<file path="config.mk">
export PLATFORM = ihp-sg13g2
export DESIGN_NAME = grf_mp
export DESIGN_NICKNAME = d
export VERILOG_FILES = /design/src/rtl/grf_mp.sv
export SDC_FILE = /design/constraint.sdc
export NUM_CORES = 2
export LEC_CHECK = 0
export BUFFER_PORTS_ARGS = -buffer_cell sg13g2_buf_2
export CAP_MARGIN = 20
export CORE_MARGIN = 25
export CORE_UTILIZATION = 35
export DETAILED_ROUTE_END_ITERATION = 16
export PLACE_DENSITY = 0.48
export SYNTH_ARGS = -nofsm -noshare
export SYNTH_HDL_FRONTEND = slang
export SYNTH_SLANG_ARGS = --single-unit
</file>
<file path="constraint.sdc">
create_clock -name clk -period 2.6 [get_ports clk]
set_clock_uncertainty 0.05 [all_clocks]
set_input_delay 0.52 -clock clk [delete_from_list [all_inputs] [get_ports clk]]
set_output_delay 0.52 -clock clk [all_outputs]
set_load 0.05 [all_outputs]
</file>
<file path="src/rtl/grf_mp.sv">
// Multi-port general register file: two write ports (W1 wins), NUM_RD bypassed read ports, busy scoreboard.
// Optional write trace enabled by defining GRF_TRACE_EN.
module grf_mp #(
    parameter int DATA_W   = 32,
    parameter int ADDR_W   = 5,
    parameter int NUM_RD   = 2,
    parameter int ZERO_REG = 1
) (
    input  logic                       clk,
    input  logic                       rst,
    input  logic [NUM_RD*ADDR_W-1:0]   rd_addr,
    output logic [NUM_RD*DATA_W-1:0]   rd_data,
    output logic [NUM_RD-1:0]          rd_busy,
    input  logic                       wr0_we,
    input  logic [ADDR_W-1:0]          wr0_addr,
    input  logic [DATA_W-1:0]          wr0_data,
    input  logic [31:0]                wr0_pc,
    input  logic                       wr1_we,
    input  logic [ADDR_W-1:0]          wr1_addr,
    input  logic [DATA_W-1:0]          wr1_data,
    input  logic [31:0]                wr1_pc,
    input  logic                       iss_we,
    input  logic [ADDR_W-1:0]          iss_addr
);

    localparam int   DEPTH     = 1 << ADDR_W;
    localparam logic ZERO_EN_C = (ZERO_REG != 32'sd0);

    function automatic logic is_zero_reg(input logic [ADDR_W-1:0] addr);
        return ZERO_EN_C && (addr == {ADDR_W{1'b0}});
    endfunction

    logic [DATA_W-1:0] mem_r [DEPTH];
    logic [DEPTH-1:0]  busy_r;

    logic w0_eff_s;
    logic w1_eff_s;
    logic iss_eff_s;
    logic w0_shadow_s;

    assign w0_eff_s    = wr0_we && !rst && !is_zero_reg(wr0_addr);
    assign w1_eff_s    = wr1_we && !rst && !is_zero_reg(wr1_addr);
    assign iss_eff_s   = iss_we && !rst && !is_zero_reg(iss_addr);
    // W0 is dropped when the younger stage writes the same register in the same cycle
    assign w0_shadow_s = w1_eff_s && (wr0_addr == wr1_addr);

    // Register storage update; reset clears every entry and discards same-cycle writes
    always_ff @(posedge clk) begin
        if (rst) begin
            for (int i = 0; i < DEPTH; i++) begin
                mem_r[i] <= {DATA_W{1'b0}};
            end
        end else begin
            if (w0_eff_s && !w0_shadow_s) begin
                mem_r[wr0_addr] <= wr0_data;
            end
            if (w1_eff_s) begin
                mem_r[wr1_addr] <= wr1_data;
            end
        end
    end

    // Busy scoreboard: writeback clears, issue sets; the set is last so a new producer wins
    always_ff @(posedge clk) begin
        if (rst) begin
            busy_r <= {DEPTH{1'b0}};
        end else begin
            if (w0_eff_s) begin
                busy_r[wr0_addr] <= 1'b0;
            end
            if (w1_eff_s) begin
                busy_r[wr1_addr] <= 1'b0;
            end
            if (iss_eff_s) begin
                busy_r[iss_addr] <= 1'b1;
            end
        end
    end

    for (genvar k = 0; k < NUM_RD; k++) begin : g_rd
        logic [ADDR_W-1:0] addr_s;
        logic [DATA_W-1:0] data_s;
        logic              busy_s;
        logic              hit0_s;
        logic              hit1_s;

        assign addr_s = rd_addr[k*ADDR_W +: ADDR_W];
        assign hit0_s = w0_eff_s && (wr0_addr == addr_s);
        assign hit1_s = w1_eff_s && (wr1_addr == addr_s);

        // Read mux: reset, hardwired zero, W1 bypass, W0 bypass, then storage
        always_comb begin
            data_s = {DATA_W{1'b0}};
            busy_s = 1'b0;
            if (rst) begin
                data_s = {DATA_W{1'b0}};
                busy_s = 1'b0;
            end else if (is_zero_reg(addr_s)) begin
                data_s = {DATA_W{1'b0}};
                busy_s = 1'b0;
            end else if (hit1_s) begin
                data_s = wr1_data;
                busy_s = 1'b0;
            end else if (hit0_s) begin
                data_s = wr0_data;
                busy_s = 1'b0;
            end else begin
                data_s = mem_r[addr_s];
                busy_s = busy_r[addr_s];
            end
        end

        assign rd_data[k*DATA_W +: DATA_W] = data_s;
        assign rd_busy[k]                  = busy_s;
    end

`ifdef GRF_TRACE_EN
    // Write trace, older stage first; a colliding W0 write is not reported
    always @(posedge clk) begin
        if (w0_eff_s && !w0_shadow_s) begin
            $display("%d@%h: $%d <= %h", $time, wr0_pc, wr0_addr, wr0_data);
        end
        if (w1_eff_s) begin
            $display("%d@%h: $%d <= %h", $time, wr1_pc, wr1_addr, wr1_data);
        end
    end
`else
    logic unused_pc_s;
    assign unused_pc_s = ^{wr0_pc, wr1_pc};
`endif

endmodule

</file>
==> results.yml <==
status:
  result_of_the_run: "finished, violations left"
  violations_in_the_final_reports: "fanout limit, setup timing"
floorplanning:
  initial_cell_density_of_the_core_pct: 35.27
  floorplan.tapcells: 0
  die_y_microns: 636.1
  die-area_sq_um: 404700
  dieWidth_microns: 636.1
  coreArea_sq_um: 340900
  std_cell_rows: 154
  design.portCount: 224
hold_path:
  hold_path_class: "flip-flop to flip-flop"
  worst_hold_depth: 2
worst_setup_path:
  worstPathMaxFanout: 5
  cp_slowest_cell: "sg13g2_a221oi_1"
  cp_slowest_stage_delay_ns: 0.38
  reg2regPathDepth: 4
  critical-path-top-cell-by-count: "sg13g2_buf_8"
  timing.critical_path.arrival_ns: 2.09
  timing.critical_path.from_type: "primary input"
  worst_setup_path_end_kind: "output pin"
  timing.critical_path.cells: "buf_2 -> buf_8 -> xnor2_1 -> nand3_1 -> nor3_2 -> buf_8 -> nor2_2 -> buf_8 -> buf_1 -> a221oi_1 -> buf_2 -> buf_8"
  required_time_of_the_worst_setup_path_ns: 2.03
  setup.worst_path.class: "primary input to output pin"
  ff2ff_setup_slack_ns: 1.86
finish:
  postLayoutCoreUtil_pct: 44.67
  antenna_cells: 0
  final_layout_size_suffix_gt1_share_pct: 16.27
  relative_area_change_from_synthesis_to_final_layout_pct: 26.63
  nNetsFinal: 9194
drt:
  vias_per_cell: 7.325
  vias: 66185
  drc: 0
  postRouteWirelength_mm: 490.8
  metal3_wirelength_mm: 223.3
  first_pass_detailed_route_iteration_total: 6
  routed.top_layer: "Metal5"
  metal4_routed_length_mm: 45.32
  wire_per_inst_microns: 54.32
  detail-route-antenna-nets: 0
  wl_metal2_mm: 219.7
  starting_drc_count_in_detailed_routing: 7097
clock_tree:
  clk_root_buffer_cell: "sg13g2_buf_16"
  numCtsBuffers: 177
  h-tree-depth: 5
  tritoncts: "done"
  clk_path_buf_depth: 4
  clk_transition_reported_paths_ns: 0.03
  worst_skew_late_latency_ns: 0.44
  count_of_clock_tree_sinks: 1023
logic_synthesis:
  synth_comb_area_leader: "compound AO/OA/AOI/OAI gates"
  synth_compound_gate_area_share_pct: 22.78
  synthesis.area_per_instance_sq_um: 17.39
  yosys_warnings: 1
  synth_simple_gate_area_share_pct: 7.104
  synth.most_common_cell: "sg13g2_o21ai_1"
  synth_commonest_cells: "sg13g2_o21ai_1 (1305), sg13g2_dfrbpq_1 (1023), sg13g2_inv_1 (733)"
  synth-main-ff-cell: "sg13g2_dfrbpq_1"
  synth.yosys.seq_area_share_pct: 41.69
  combined_area_of_all_synthesized_cells_sq_um: 120200
  synth_top_cell_by_area: "sg13g2_dfrbpq_1"
  netlist_instances: 6913
  post_synthesis_xor_xnor_area_fraction_pct: 0.3018
  synth.lib_cells_used.distinct: 37
  synthesis_stage_register_bit_count: 1023
  synth_mux_area_share_pct: 14.70
  synthTopCellsByArea: "sg13g2_dfrbpq_1 (42%), sg13g2_mux4_1 (13%), sg13g2_o21ai_1 (9.8%)"
  synth_top_cell_area_share_pct: 41.69
place:
  place_ws_ns: -0.7499
  post-dp-hpwl_mm: 383.6
  portbufs: 159
  gp_routability_congestion: 0.5601
global_routing:
  grt_max_degree: 17
  antenna_found_initial: 5
  grt_pass1_vias: 62093
  global_route_wire_length_before_repair_mm: 644.4
  gr-total-overflow: 0
  gr-usage-all-layers_pct: 15.05
timing:
  top_achievable_clock_speed_mhz: 376.3
  drv_slew: 0
  hold_violations: 0
  fin_crit_ns: 2.658
  setup_violations: 3
  rsz0062_at_grt: "yes"
  final.period_utilization_pct: 102.2
  final_critical_path_setup_slack_ns: -0.05770
  worst_pin_slew_ns: 0.8190
  slew-limit-headroom_pct: 67.33
  number_of_max_fanout_violations_in_the_final_report: 1
pwr:
  design_power_total_mw: 42.13
  power.density_cell_area_nw_per_um2: 276.7
  ir_drop_v: 0.01298
  power.static_leakage_nw: 12880
run:
  count_of_max_cap_constraint_violations: 0
worst paths after layout:
kind / from / to
min reg2reg: mem_r[31][20] / mem_r[31][20]
max reg2reg: busy_r[4] / busy_r[4]
min: mem_r[31][20] / mem_r[31][20]
max: wr1_addr[4] / rd_data[13]
sequential cells by signal, indices dropped and copies added (netlist names):
register  count
mem_r       992
busy_r       31
per-stage QoR:
step                      instances  hold slack (ns)  area (sq um)  setup TNS (ns)
after floorplan                7935           0.2352        127700               0
after global placement         8743           0.2496        139200          -56.84
after detailed placement       8745           0.2536        139200          -55.04
after CTS                      8982           0.1205        150000         -0.2965
after global routing           9035           0.1123        152300          -2.912
final                          9035           0.2604        152300        -0.08586
layout by cell type, fill, tap and decap left out, drive strengths merged:
cell	Yosys	final
buf	957	2056
o21ai	1305	1305
dfrbpq	1023	1023
tiehi	1	1023
inv	733	734
a22oi	720	720
nand2	514	514
mux4	423	423
a21o	328	328
a21oi	154	154
a221oi	150	150
nor2b	121	121
mux2	86	86
nor2	81	81
nand2b	51	51
nor3	51	51
nand3	46	46
or2	38	38
or3	29	29
and2	22	22
nor4	16	16
nand4	14	14
xnor2	13	13
xor2	12	12
or4	10	10
nand3b	7	7
and3	6	6
and4	2	2
routing by layer:
metal | vias to the layer above | global-route usage (%)
Metal1 | 29286 | -
Metal2 | 32605 | 34.02
Metal3 | 4110 | 24.92
Metal4 | 184 | 2.005
Metal5 | - | 0.1804
power by group:
part,switching [mW],internal [mW],total (mW)
combinational,2.63,2.23,4.86
sequential,0.122,21.6,21.7
clock,5.60,9.93,15.5
critical path: cells and delay by family:
family / cells / cell delay (ns)
and+or+nand+nor: 3 / 0.37
xor gates and xnor gates: 1 / 0.08
AOI/OAI and AO/OA: 1 / 0.38
buffers and inverters: 7 / 0.72
what timing repair did:
action / in CTS / in global routing
setup endpoints to repair: 66 / 115
gates resized for setup: 249 / 199
pin swaps: 105 / 162
hold buffers: 0 / 0
setup buffers: 63 / 67
final cells by class:
cell class	count	area, sq um
Clock inverter	1	5.443
Tie cell	1023	7425
Clock buffer	177	8029
Inverter	733	3992
Multi-Input combinational cell	4199	54420
Timing Repair Buffer	1879	28280
Sequential cell	1023	50120
Fill cell	20200	188600
cell families after synthesis:
group,Yosys count
compound gates,2657
buf+inv,1690
flops,1023
simple gates,1008
mux,509
xor+xnor,25
other cells,1
(Power assumes the default switching activity.)
